## src/rtl/ghost_move_scheduler_if.sv

```systemverilog
// Request/response link between the ghost move scheduler and the shared
// wall-collision checker.
interface ghost_move_scheduler_if;
    logic       chk_req;
    logic [9:0] chk_x;
    logic [8:0] chk_y;
    logic [1:0] chk_dir;
    logic       chk_ack;
    logic       chk_free;

    modport master (
        output chk_req,
        output chk_x,
        output chk_y,
        output chk_dir,
        input  chk_ack,
        input  chk_free
    );

    modport slave (
        input  chk_req,
        input  chk_x,
        input  chk_y,
        input  chk_dir,
        output chk_ack,
        output chk_free
    );
endinterface

```

## src/rtl/ghost_move_scheduler.sv

```systemverilog
// Per-tick ghost movement sequencer sharing one wall-collision checker.
// Optional statistics counters are built when GHOST_SCHED_STATS_EN is defined.
//
//  state  | meaning
//  IDLE   | waiting for a movement tick (or a pending one)
//  ISSUE  | latch the current ghost's position/direction for the checker
//  WAIT   | checker request outstanding, bounded by CHK_TIMEOUT
//  COMMIT | emit step or turn pulse for the current ghost
module ghost_move_scheduler #(
    parameter int NUM_GHOSTS  = 4,
    parameter int TICK_BITS   = 17,
    parameter int CHK_TIMEOUT = 15
) (
    input  logic                     i_clk,
    input  logic                     i_rst,
    input  logic                     i_enable,
    input  logic [NUM_GHOSTS*10-1:0] i_ghost_x,
    input  logic [NUM_GHOSTS*9-1:0]  i_ghost_y,
    input  logic [NUM_GHOSTS*2-1:0]  i_ghost_dir,
    ghost_move_scheduler_if.master   chk,
    output logic [NUM_GHOSTS-1:0]    o_step,
    output logic [NUM_GHOSTS-1:0]    o_turn,
    output logic [1:0]               o_new_dir,
    output logic                     o_busy,
    output logic                     o_round_done
`ifdef GHOST_SCHED_STATS_EN
    ,
    output logic [7:0]               o_overrun_cnt,
    output logic [7:0]               o_timeout_cnt
`endif
);

    localparam int         IDX_W = (NUM_GHOSTS > 1) ? $clog2(NUM_GHOSTS) : 1;
    localparam logic [7:0] TMO   = 8'(CHK_TIMEOUT);

    typedef enum logic [1:0] {
        ST_IDLE   = 2'd0,
        ST_ISSUE  = 2'd1,
        ST_WAIT   = 2'd2,
        ST_COMMIT = 2'd3
    } state_t;

    state_t                 r_state;
    state_t                 w_next_state;

    logic [TICK_BITS-1:0]   r_tick_cnt;
    logic [7:0]             r_lfsr;
    logic                   r_pending;
    logic [IDX_W-1:0]       r_idx;
    logic [7:0]             r_wait_cnt;
    logic                   r_blocked;
    logic                   r_chk_req;
    logic [9:0]             r_chk_x;
    logic [8:0]             r_chk_y;
    logic [1:0]             r_chk_dir;

    logic                   w_tick;
    logic                   w_lfsr_fb;
    logic                   w_start;
    logic                   w_last;
    logic                   w_ack_take;
    logic                   w_timeout;
    logic                   w_pend_set;
    logic [1:0]             w_cand;
    logic [NUM_GHOSTS-1:0]  w_onehot;
    logic [9:0]             w_sel_x;
    logic [8:0]             w_sel_y;
    logic [1:0]             w_sel_dir;

    assign w_tick     = &r_tick_cnt;
    assign w_lfsr_fb  = r_lfsr[7] ^ r_lfsr[5] ^ r_lfsr[4] ^ r_lfsr[3];
    assign w_cand     = r_lfsr[1:0];
    assign w_last     = (r_idx == IDX_W'(NUM_GHOSTS - 1));
    assign w_onehot   = NUM_GHOSTS'(1) << r_idx;
    assign w_pend_set = w_tick && i_enable && (r_state != ST_IDLE) && !r_pending;

    assign chk.chk_req = r_chk_req;
    assign chk.chk_x   = r_chk_x;
    assign chk.chk_y   = r_chk_y;
    assign chk.chk_dir = r_chk_dir;

    always_comb begin
        w_sel_x   = '0;
        w_sel_y   = '0;
        w_sel_dir = '0;
        for (int i = 0; i < NUM_GHOSTS; i++) begin
            if (r_idx == IDX_W'(i)) begin
                w_sel_x   = i_ghost_x[10*i +: 10];
                w_sel_y   = i_ghost_y[9*i +: 9];
                w_sel_dir = i_ghost_dir[2*i +: 2];
            end
        end
    end

    always_ff @(posedge i_clk) begin
        if (i_rst) begin
            r_state <= ST_IDLE;
        end else begin
            r_state <= w_next_state;
        end
    end

    always_comb begin
        w_next_state = r_state;
        w_start      = 1'b0;
        w_ack_take   = 1'b0;
        w_timeout    = 1'b0;
        o_step       = '0;
        o_turn       = '0;
        o_new_dir    = 2'b00;
        o_round_done = 1'b0;
        o_busy       = (r_state != ST_IDLE);
        case (r_state)
            ST_IDLE: begin
                if ((w_tick && i_enable) || r_pending) begin
                    w_start      = 1'b1;
                    w_next_state = ST_ISSUE;
                end
            end
            ST_ISSUE: begin
                w_next_state = ST_WAIT;
            end
            ST_WAIT: begin
                if (chk.chk_ack) begin
                    w_ack_take   = 1'b1;
                    w_next_state = ST_COMMIT;
                end else if (r_wait_cnt == 8'd0) begin
                    w_timeout    = 1'b1;
                    w_next_state = ST_COMMIT;
                end
            end
            ST_COMMIT: begin
                if (r_blocked) begin
                    o_turn = w_onehot;
                    // Never reload the direction the ghost already has.
                    o_new_dir = (w_cand == r_chk_dir) ? (r_chk_dir + 2'd1) : w_cand;
                end else begin
                    o_step = w_onehot;
                end
                if (w_last) begin
                    o_round_done = 1'b1;
                    w_next_state = ST_IDLE;
                end else begin
                    w_next_state = ST_ISSUE;
                end
            end
            default: begin
                w_next_state = ST_IDLE;
            end
        endcase
    end

    always_ff @(posedge i_clk) begin
        if (i_rst) begin
            r_tick_cnt <= '0;
            r_lfsr     <= 8'hA5;
            r_pending  <= 1'b0;
            r_idx      <= '0;
            r_wait_cnt <= '0;
            r_blocked  <= 1'b0;
            r_chk_req  <= 1'b0;
            r_chk_x    <= '0;
            r_chk_y    <= '0;
            r_chk_dir  <= '0;
        end else begin
            r_tick_cnt <= r_tick_cnt + TICK_BITS'(1);
            r_lfsr     <= {r_lfsr[6:0], w_lfsr_fb};
            r_chk_req  <= (w_next_state == ST_WAIT);

            if (w_start) begin
                r_pending <= 1'b0;
            end else if (w_pend_set) begin
                r_pending <= 1'b1;
            end

            if (w_start) begin
                r_idx <= '0;
            end else if ((r_state == ST_COMMIT) && !w_last) begin
                r_idx <= r_idx + IDX_W'(1);
            end

            // Wait budget is a down-counter; terminal count zero means timeout.
            if (r_state == ST_ISSUE) begin
                r_chk_x    <= w_sel_x;
                r_chk_y    <= w_sel_y;
                r_chk_dir  <= w_sel_dir;
                r_wait_cnt <= TMO;
            end else if (r_state == ST_WAIT) begin
                if (w_ack_take) begin
                    r_blocked <= ~chk.chk_free;
                end else if (w_timeout) begin
                    r_blocked <= 1'b1;
                end else begin
                    r_wait_cnt <= r_wait_cnt - 8'd1;
                end
            end
        end
    end

`ifdef GHOST_SCHED_STATS_EN
    logic [7:0] r_overrun_cnt;
    logic [7:0] r_timeout_cnt;
    logic       w_overrun;

    assign w_overrun = w_tick && i_enable && (r_state != ST_IDLE) && r_pending;

    always_ff @(posedge i_clk) begin
        if (i_rst) begin
            r_overrun_cnt <= '0;
            r_timeout_cnt <= '0;
        end else begin
            if (w_overrun && (r_overrun_cnt != 8'hFF)) begin
                r_overrun_cnt <= r_overrun_cnt + 8'd1;
            end
            if (w_timeout && (r_timeout_cnt != 8'hFF)) begin
                r_timeout_cnt <= r_timeout_cnt + 8'd1;
            end
        end
    end

    assign o_overrun_cnt = r_overrun_cnt;
    assign o_timeout_cnt = r_timeout_cnt;
`endif

endmodule
```

## src/flat_wrapper.sv

```systemverilog
// flat-port wrapper written by rule: the top's interface ports become plain ports
module ghost_move_scheduler_flat 
#(
    parameter int NUM_GHOSTS  = 4,
    parameter int TICK_BITS   = 17,
    parameter int CHK_TIMEOUT = 15
)
  (i_clk, i_rst, i_enable, i_ghost_x, i_ghost_y, i_ghost_dir, o_step, o_turn, o_new_dir, o_busy, o_round_done, chk_chk_req, chk_chk_x, chk_chk_y, chk_chk_dir, chk_chk_ack, chk_chk_free);
  ghost_move_scheduler_if chk_i ();
  input  logic i_clk;
  input  logic i_rst;
  input  logic i_enable;
  input  logic [NUM_GHOSTS*10-1:0] i_ghost_x;
  input  logic [NUM_GHOSTS*9-1:0] i_ghost_y;
  input  logic [NUM_GHOSTS*2-1:0] i_ghost_dir;
  output logic [NUM_GHOSTS-1:0] o_step;
  output logic [NUM_GHOSTS-1:0] o_turn;
  output logic [1:0] o_new_dir;
  output logic o_busy;
  output logic o_round_done;
  output wire logic [$bits(chk_i.chk_req)-1:0] chk_chk_req;
  output wire logic [$bits(chk_i.chk_x)-1:0] chk_chk_x;
  output wire logic [$bits(chk_i.chk_y)-1:0] chk_chk_y;
  output wire logic [$bits(chk_i.chk_dir)-1:0] chk_chk_dir;
  input wire logic [$bits(chk_i.chk_ack)-1:0] chk_chk_ack;
  input wire logic [$bits(chk_i.chk_free)-1:0] chk_chk_free;
  assign chk_chk_req = chk_i.chk_req;
  assign chk_chk_x = chk_i.chk_x;
  assign chk_chk_y = chk_i.chk_y;
  assign chk_chk_dir = chk_i.chk_dir;
  assign chk_i.chk_ack = chk_chk_ack;
  assign chk_i.chk_free = chk_chk_free;
  ghost_move_scheduler #(.NUM_GHOSTS(NUM_GHOSTS), .TICK_BITS(TICK_BITS), .CHK_TIMEOUT(CHK_TIMEOUT)) u_core (.i_clk(i_clk), .i_rst(i_rst), .i_enable(i_enable), .i_ghost_x(i_ghost_x), .i_ghost_y(i_ghost_y), .i_ghost_dir(i_ghost_dir), .chk(chk_i), .o_step(o_step), .o_turn(o_turn), .o_new_dir(o_new_dir), .o_busy(o_busy), .o_round_done(o_round_done));
endmodule
```

## config.mk

```make
export PLATFORM = asap7
export DESIGN_NAME = ghost_move_scheduler_flat
export DESIGN_NICKNAME = d
export VERILOG_FILES = /design/src/rtl/ghost_move_scheduler_if.sv /design/src/rtl/ghost_move_scheduler.sv /design/src/flat_wrapper.sv
export SDC_FILE = /design/constraint.sdc
export NUM_CORES = 1
export LEC_CHECK = 0
export ABC_AREA = 1
export ABC_CLOCK_PERIOD_IN_PS = 281
export BUFFER_PORTS_ARGS = -buffer_cell BUFx2_ASAP7_75t_R
export CAP_MARGIN = 20
export CELL_PAD_IN_SITES_DETAIL_PLACEMENT = 2
export CELL_PAD_IN_SITES_GLOBAL_PLACEMENT = 2
export CORE_ASPECT_RATIO = 0.5
export CORE_MARGIN = 1
export CORE_UTILIZATION = 25
export CORNER = TC
export CTS_CLUSTER_DIAMETER = 50
export DETAILED_ROUTE_END_ITERATION = 8
export PLACE_DENSITY_LB_ADDON = 0.05
export SLEW_MARGIN = 20
export SYNTH_ARGS = -nofsm -noshare
export SYNTH_HDL_FRONTEND = slang
export SYNTH_SLANG_ARGS = --single-unit
export TNS_END_PERCENT = 10
```

## constraint.sdc

```tcl
# times in ps, capacitances in fF
create_clock -name i_clk -period 281 [get_ports i_clk]
set_clock_uncertainty 20 [all_clocks]
set_input_delay 42.15 -clock i_clk [delete_from_list [all_inputs] [get_ports i_clk]]
set_output_delay 42.15 -clock i_clk [all_outputs]
set_load 10 [all_outputs]
```

# [After elaboration in Yosys (flattened, before gate mapping)]
# Index checks and enable logic that the tools add are counted.
[totals] ff_bits=61 inputBits=89 out_inout_bits=34 wordCells=92
[classes] addsub=4 n_eq_ne=10 shifts=1 muxes=39 bitwise=7 n_reduce_logical=19
[op_table] operator="10-bit two-way mux" n=4
[op_table] operator="9-bit two-way mux" n=4
[op_table] operator="4-bit two-way mux" n=8
[op_table] operator="2-bit two-way mux" n=10
[op_table] operator="17-bit by 1-bit adder with 17-bit output (second input constant)" n=1
[op_table] operator="17-bit AND reduction" n=1
[op_table] operator="1-bit two-way mux" n=12
[op_table] operator="2-bit == test (second input constant)" n=5
[op_table] operator="3-bit AND reduction" n=3
[op_table] operator="8-bit zero test" n=1
[op_table] operator="2-bit case mux with 4 select lines" n=1
[op_table] operator="8-bit by 1-bit subtractor with 8-bit output (second input constant)" n=1
[op_table] operator="2-bit nonzero test" n=3
[op_table] operator="2-bit by 1-bit adder with 2-bit output (second input constant)" n=2
[op_table] operator="2-bit by 1-bit == test with 1-bit output (second input constant)" n=2
[op_table] operator="1-bit logical AND" n=4
[op_table] operator="2-bit zero test" n=2
[op_table] operator="2-bit inequality test (second input constant)" n=2
[op_table] operator="1-bit inverter" n=4
[op_table] operator="2-bit OR reduction" n=2
[op_table] operator="1-bit by 2-bit left shift with 4-bit output (first input constant)" n=1
[op_table] operator="1-bit bitwise XOR" n=3
[op_table] operator="2-bit == test" n=1
[op_table] operator="1-bit zero test" n=2
[op_table] operator="1-bit logical OR" n=1

# [Depth between registers and ports, before layout]
# Gate-level depths: netlist of the first run.
[logic_depth] depth_word=8 mapped_depth=8 mapped_depth_nobuf=7

# [Worst setup path before layout of the first run]
# Ideal clock, no wire load.
[synth_path] path_type="register to output" startpoint="register u_core.r_idx[1]" endpoint="output o_step[1]" arrival_time_ps=211.2 required_time_ps=218.8 path_slack_ps=7.7 stages_incl_launch_ff=5 path_buffers=1 cell_sequence="DFFHQNx1 -> INVx2 -> NOR2x1 -> BUFx2 -> AND3x1"
[synth_via] elab_chain_cells=3
[synth_lines] element="start, declared" line_no="ghost_move_scheduler.sv:49" source="logic [IDX_W-1:0] r_idx;"
[synth_lines] element="start signal, assigned" line_no="ghost_move_scheduler.sv:179" source="r_idx <= r_idx + IDX_W'(1);"
[synth_lines] element="1-bit by 2-bit left shift with 4-bit output" line_no="ghost_move_scheduler.sv:74" source="assign w_onehot = NUM_GHOSTS'(1) << r_idx;"
[synth_lines] element="4-bit two-way mux" line_no="ghost_move_scheduler.sv:133" source="if (r_blocked) begin"
[synth_lines] element="4-bit two-way mux" line_no="ghost_move_scheduler.sv:113" source="case (r_state)"
[synth_lines] element="end, declared" line_no="flat_wrapper.sv:16" source="output logic [NUM_GHOSTS-1:0] o_step;"
# No other way between the ends.

# [Worst setup path after layout of the first run]
[layout_path] startpoint="register u_core.r_chk_dir[1], in the netlist u_core.chk.chk_dir[1]" endpoint="output o_new_dir[0]"
[layout_via] elab_chain_cells=4
[layout_lines] element="start, declared" line_no="ghost_move_scheduler.sv:55" source="logic [1:0] r_chk_dir;"
[layout_lines] element="start signal, assigned" line_no="ghost_move_scheduler.sv:186" source="r_chk_dir <= w_sel_dir;"
[layout_lines] element="2-bit == test" line_no="ghost_move_scheduler.sv:136" source="o_new_dir = (w_cand == r_chk_dir) ? (r_chk_dir + 2'd1) : w_cand;"
[layout_lines] element="2-bit two-way mux" line_no="ghost_move_scheduler.sv:136"
[layout_lines] element="2-bit two-way mux" line_no="ghost_move_scheduler.sv:133"
[layout_lines] element="2-bit two-way mux" line_no="ghost_move_scheduler.sv:113"
[layout_lines] element="end, declared" line_no="flat_wrapper.sv:18" source="output logic [1:0] o_new_dir;"
# No other way between the ends.

==> summary.md, run 1 <==
| Metric | Value |
|---|---|
| TritonRoute pass-1 iters | 4 |
| Global routing's busiest layer | M2 |
| TritonCTS Buffers | 9 |
| Reg-to-Reg Start | u_core.r_idx[0] |
| GRT Overall Usage | 6.82% |
| DRC | 0 |
| Post-DR wirelength/cell | 2.08 um |
| Largest net degree at the start of global routing | 20 |
| Synth warn | 1 |
| Area share of the largest cell type after synthesis | 37.0% |
| Clock latency on the worst-skew pair | 62 ps |
| CP Cell Sequence | XOR2x2 -> NAND2x1 -> OA211x2 -> BUFx6f |
| Synthesized instance count | 370 |
| Total die area | 255 um2 |
| RSZ-0062 raised after global routing | true |
| Routed Wire Length | 1390 um |
| Clock Sinks | 61 |
| Initial detailed-routing violation count | 57 |
| Setup crit start kind | register |
| Number of max-cap violations | 0 |
| Vias in the first global route | 4401 |
| Gr ovfl total | 0 |
| Post-DP HPWL | 1040 um |
| Slowest CP cell | DFFHQNx1 |
| Reg area | 17.8 um2 |
| CP max FO | 2 |
| Synth Net Count | 459 |
| Outcome | finished, violations left |
| Failing checks | setup timing |
| Sequential element share of the synthesized area | 37.0% |
| Setup-failing EPs final | 11 |
| Clock Root Buffer | BUFx4 |
| TritonCTS clock tree | done |
| Crit path DAT | 232 ps |
| Post-Synthesis Cell Area | 48.1 um2 |
| Flops & latches, synth | 61 |
| Post-route ant nets | 0 |
| Synth top cells by count | DFFHQNx1 (61), INVx1 (50), OAI21x1 (33) |
| CP bufs+invs | 1 |
| Family with the most delay on the worst path | flip-flops |
| M3 Use GR | 12.9% |
| Synth top area cells | DFFHQNx1 (37%), OAI21x1 (8.0%), AOI21x1 (7.8%) |
| Critical Path RT | 219 ps |
| Via/cell ratio | 6.35 |
| Final hold violations | 0 |
| Cell depth of the worst flop-to-flop path | 7 |
| Maximum vdd drop | 2800 uV |
| Pins over their slew limit | 0 |
| M2 usage | 15.7% |
| Row cnt | 36 |
| First-pass GRT wire length | 2170 um |
| Filler cells | 1207 |
| Netlist cell types | 32 |
| Worst-Margin Slew | 101 ps |
| Die X | 21.6 um |
| Initial core utilization | 25.3% |
| Worst rel slew slack | 68.3% |
| Area growth syn-to-layout | 42.9% |
| R2R setup slack | 11 ps |
| Lkg Pwr | 70.8 nW |
| Area leader, netlist | DFFHQNx1 |
| Worst hold path class | in2reg |
| Diode count | 0 |
| Hold Path End | u_core.r_blocked |
| Setup crit end kind | output pin |
| Chip height | 11.8 um |
| GR Util M4 | 2.58% |
| Placer Congestion | 0.546 |
| H-tree Lvls | 3 |
| Hold path depth | 4 |
| WS Path Type | reg2out |
| Final WS setup | -13.6 ps |
| Hold Startpoint | chk_chk_free |
| Most used flip-flop cell after synthesis | DFFHQNx1 |
| Area taken by multi-input logic gates | 26.5 um2 |
| Port Buf Inserts | 122 |
| Clock transition at path regs | 21 ps |
| Ports | 123 |
| Share of cells above drive strength 1 | 49.0% |
| Tcrit/Tclk final | 105% |
| Min cycle time layout | 295 ps |
| CP peak stage delay | 60 ps |
| Max Root-Sink Buffers | 2 |
| Top-count cell post-synth | DFFHQNx1 |
| FF-to-FF End | u_core.chk.chk_dir[1] |
| Post-synth ARST share | 0% |
| Power density over cell area | 7840 nW/um2 |
| Via count | 4232 |
| Fmax | 3390 MHz |
| Final #Nets | 678 |
| Synth Area per Inst | 0.130 um2 |
| Final Power | 0.000539 W |
| Worst slack, placed | 14.1 ps |
| Core area | 190 um2 |
through the flow:
step | cells | hold slack [ps] | setup TNS [ps] | util [%] | instance area [um2]
2_1_floorplan | 370 | 25.7 | 0 | - | 48.1
3_3_place_gp | 570 | 26.0 | 0 | 31.5 | 59.8
3_5_place_dp | 570 | 26.7 | 0 | 31.5 | 59.8
4_1_cts | 666 | 1.06 | -121 | 36.1 | 68.7
5_1_grt | 666 | 0.184 | -203 | 36.2 | 68.7
6_report | 666 | 3.30 | -77.0 | 36.2 | 68.7
registers in the layout, summed over array words and instances (netlist names):
| name | flops |
|---|---|
| u_core.chk.chk_x | 10 |
| u_core.r_wait_cnt | 8 |
| u_core.r_lfsr | 8 |
| u_core.chk.chk_y | 9 |
| u_core.r_pending | 1 |
| u_core.r_state | 2 |
| u_core.r_blocked | 1 |
| u_core.chk.chk_dir | 2 |
| u_core.r_tick_cnt | 17 |
| u_core.chk.chk_req | 1 |
| u_core.r_idx | 2 |
final cells by class:
type,instances,area share [%]
multi-input cells,237,38.6
repair buffers,227,26.1
flip-flops and latches,61,25.9
inverters,53,3.54
well taps,72,3.05
clock buffers,14,2.59
clock inverters,2,0.212
power breakdown:
group | total (W) | leakage [nW] | internal [W] | switching [W]
registers | 0.000263 | 13.5 | 0.000259 | 0.00000330
logic | 0.0000596 | 54.8 | 0.0000360 | 0.0000235
clock network | 0.000217 | 2.46 | 0.000121 | 0.0000961
total | 0.000539 | 70.8 | 0.000416 | 0.000123
placed cells by master (no fill, tap or decap):
cell / count
AND2x4: 2
OA211x2: 2
OR2x2: 2
BUFx2: 185
AO221x1: 14
OAI21x1: 33
OAI22x1: 15
BUFx6f: 13
BUFx10: 1
DFFHQNx2: 1
XNOR2x2: 1
AND3x1: 22
NAND2x2: 1
OR4x1: 3
NOR2x2: 3
OA21x2: 6
NAND2x1: 22
AND3x2: 2
NAND3x1: 1
BUFx3: 32
NOR2x1: 24
INVx2: 6
AO22x1: 8
AND2x2: 14
AOI221x1: 2
INVx1: 46
AOI21x1: 32
AND3x4: 3
DFFHQNx1: 60
BUFx24: 1
INVx3: 3
XOR2x2: 4
AOI211x1: 3
BUFx4: 9
OR3x1: 6
AO21x1: 12
kinds of logic after synthesis:
family	synth area share, %
xor gates and xnor gates	1.67
AOI/OAI and AO/OA	32.6
DFF	37.0
and+or+nand+nor	20.5
buffers and inverters	8.30
tightest hold or removal path: cells and delay by family:
family | cells | cell delay (ps)
compound gates | 2 | 26
buf+inv | 1 | 13
simple gates | 1 | 18
routing by layer:
| metal | vias up | routed length, um |
|---|---|---|
| M7 | - | 0 |
| M3 | 184 | 599 |
| M4 | 82 | 95 |
| M1 | 1706 | - |
| M2 | 2260 | 618 |
| M6 | 0 | 0 |
| M5 | 0 | 72 |
how the worst max path moves through the flow:
stage / startpoint / endpoint / depth (start not counted)
2_1_floorplan: u_core.r_idx[1] / o_step[1] / 4
3_5_place_dp: u_core.r_state[1] / u_core.r_wait_cnt[5] / 6
5_1_grt: u_core.chk.chk_dir[1] / o_new_dir[0] / 4
3_3_place_gp: u_core.r_state[1] / u_core.r_wait_cnt[5] / 6
6_report: u_core.chk.chk_dir[1] / o_new_dir[0] / 4
4_1_cts: u_core.chk.chk_dir[1] / o_new_dir[0] / 4
timing repair:
| action | 4_1_cts | 5_1_grt |
|---|---|---|
| endpoints found under the setup margin | 12 | 18 |
| hold buffers | 72 | 0 |
| endpoints found under the hold margin | 20 | 0 |
| pin swaps | 8 | 2 |
| setup buffers | 8 | 0 |
| gates resized for setup | 39 | 4 |
Power figures use the tool's default switching activity.
==> run 2, diff against run 1 <==
--- a/constraint.sdc
+++ b/constraint.sdc
@@ -5,2 +5,2 @@
 set_output_delay 42.15 -clock i_clk [all_outputs]
-set_load 10 [all_outputs]
+set_load 0.5 [all_outputs]
==> run 2 against run 1 <==
Compared with the run above: the run still ends with setup timing unresolved; power shrank 6.5%; flip-flop and latch count unchanged; count of clock-buffer cells in the layout decreased by 1; global-route usage up 0.078 points; critical endpoint unchanged.
==> summary.md, run 2 (synthesized netlist as in run 1, its figures left out) <==
| Metric | Value |
|---|---|
| Chip height | 11.8 um (unchanged) |
| Final WS setup | -16.5 ps (-2.84 ps) |
| M3 Use GR | 13.3% (+0.39 points) |
| Pins over their slew limit | 0 (unchanged) |
| First-pass GRT wire length | 2160 um (-0.46%) |
| Gr ovfl total | 0 (unchanged) |
| Final #Nets | 681 (+0.44%) |
| Worst hold path class | in2reg |
| WS Path Type | reg2out |
| Ports | 123 (unchanged) |
| Power density over cell area | 7400 nW/um2 (-5.6%) |
| Family with the most delay on the worst path | flip-flops |
| Initial detailed-routing violation count | 72 (+26%) |
| Critical Path RT | 219 ps (about the same) |
| Global routing's busiest layer | M2 |
| DRC | 0 (unchanged) |
| Slowest CP cell | DFFHQNx1 |
| Row cnt | 36 (unchanged) |
| Setup crit start kind | register |
| Worst-Margin Slew | 97.6 ps (-3.72 ps) |
| Post-DP HPWL | 1020 um (-1.8%) |
| Number of max-cap violations | 0 (unchanged) |
| Dpl cell area | 59.4 um2 (-0.59%) |
| Diode count | 0 (unchanged) |
| CP peak stage delay | 60 ps (about the same) |
| Max FFs per register | 17 (unchanged) |
| Post-route ant nets | 0 (unchanged) |
| Max Root-Sink Buffers | 2 (unchanged) |
| Crit path DAT | 235 ps (+3 ps) |
| GR Util M4 | 2.75% (+0.17 points) |
| Most frequent cells in the layout | BUFx2 (200), DFFHQNx1 (60), INVx1 (49), OAI21x1 (33), AOI21x1 (32) |
| Port Buf Inserts | 122 (unchanged) |
| Fmax | 3360 MHz (-0.95%) |
| RSZ-0062 raised after global routing | true |
| Outcome | finished, violations left |
| TritonCTS Buffers | 9 (unchanged) |
| Total die area | 255 um2 (unchanged) |
| Post-DR wirelength/cell | 2.15 um (+3.1%) |
| Via/cell ratio | 6.28 (-1.1%) |
| CP Cell Sequence | BUFx3 -> NOR2x2 -> AND2x4 -> OA211x2 -> BUFx3 |
| Setup-failing EPs final | 11 (unchanged) |
| Clock Sinks | 61 (unchanged) |
| Most common cell after layout, fill and taps aside | BUFx2 |
| Clock latency on the worst-skew pair | 62 ps (about the same) |
| Final hold violations | 0 (unchanged) |
| Setup crit end kind | output pin |
| Share of cells above drive strength 1 | 48.7% (-0.25 points) |
| Clock Root Buffer | BUFx4 |
| Vias in the first global route | 4290 (-2.5%) |
| Largest net degree at the start of global routing | 21 (+5.0%) |
| Min cycle time layout | 297 ps (+2.84 ps) |
| Core area | 190 um2 (unchanged) |
| Setup TNS | -132 ps (-55.3 ps) |
| CP max FO | 3 (+1) |
| Initial core utilization | 25.3% (unchanged) |
| Die X | 21.6 um (unchanged) |
| Tcrit/Tclk final | 106% (+1.0 points) |
| H-tree Lvls | 3 (unchanged) |
| Via count | 4191 (-0.97%) |
| M2 usage | 15.6% (-0.094 points) |
| Failing checks | setup timing |
| Worst rel slew slack | 69.5% (+1.2 points) |
| Lkg Pwr | 67.3 nW (-5.0%) |
| Cell area after layout | 68.1 um2 (-1.0%) |
| Clock transition at path regs | 20 ps (about the same) |
| TritonRoute pass-1 iters | 4 (unchanged) |
| Placer Congestion | 0.526 (-3.6%) |
| Largest register by flop count | u_core.r_tick_cnt |
| Maximum vdd drop | 2210 uV (-21%) |
| Routed Wire Length | 1430 um (+3.2%) |
| CP bufs+invs | 2 (+1) |
| TritonCTS clock tree | done |
| GRT Overall Usage | 6.90% (+0.078 points) |
| Area growth syn-to-layout | 41.5% |
| Most used cell, CP | BUFx3 |
==> run 2: changes by cell type in the layout (fill, tap and decap cells not counted), sizes merged <==
cell	delta
INV	-1
BUF	+2
==> run 2: timing repair <==
item / CTS / global route
gates cloned: 1 / 0
endpoints found under the hold margin: 21 / 7
endpoints found under the setup margin: 11 / 16
setup buffers: 7 / 1
hold buffers: 73 / 7
gates resized for setup: 15 / 4
pin swaps: 3 / 0
==> run 2: routing by layer <==
metal  vias up  wire length, um
M1        1710                -
M2        2221              613
M3         179              644
M4          81              106
M5           0               67
M6           0                0
M7           -                0
==> run 2: area by class of cell <==
type | count | area [um2]
repair buffers | 230 | 17.7
fillers | 1156 | 122
clock inverters | 1 | 0.0729
inverters | 53 | 2.39
clock buffers | 13 | 1.39
flip-flops and latches | 61 | 17.8
multi-input cells | 237 | 26.6
well taps | 72 | 2.10
==> run 2: worst reg2reg max path, stage delays in order (launching register included) <==
cell and delay [ps]:
DFFHQNx1 64, BUFx3 28, AND3x1 32, INVx1 16, AOI21x1 51, OAI21x1 27
AOI21x1 14
==> run 2: final timing paths <==
path	from	endpoint	slack, ps	depth (start not counted)
max	u_core.r_state[1]	o_new_dir[0]	-16	5
min	i_ghost_x[15]	u_core.chk.chk_x[5]	5	4
max reg2reg	u_core.r_state[0]	u_core.r_wait_cnt[5]	16	6
min reg2reg	u_core.r_lfsr[6]	u_core.r_lfsr[7]	26	1
==> run 2: stage by stage <==
step	utilization [%]	power [W]	worst slack, ps	hold WS, ps	cells
2_1_floorplan	-	0.000294	26.0	25.7	370
5_1_grt	35.8	0.000522	-28.0	0.973	667
3_5_place_dp	31.3	0.000320	18.9	26.3	564
4_1_cts	35.4	0.000509	-19.7	0.650	659
3_3_place_gp	31.3	0.000320	21.1	26.2	564
6_report	35.8	0.000504	-16.5	5.14	667
==> run 2: report_power, final <==
part           leakage, nW  internal (W)  switching (W)
clock network         1.73     0.0000870      0.0000897
registers             13.5      0.000260     0.00000333
logic                 52.1     0.0000391      0.0000249
total                 67.3      0.000386       0.000118
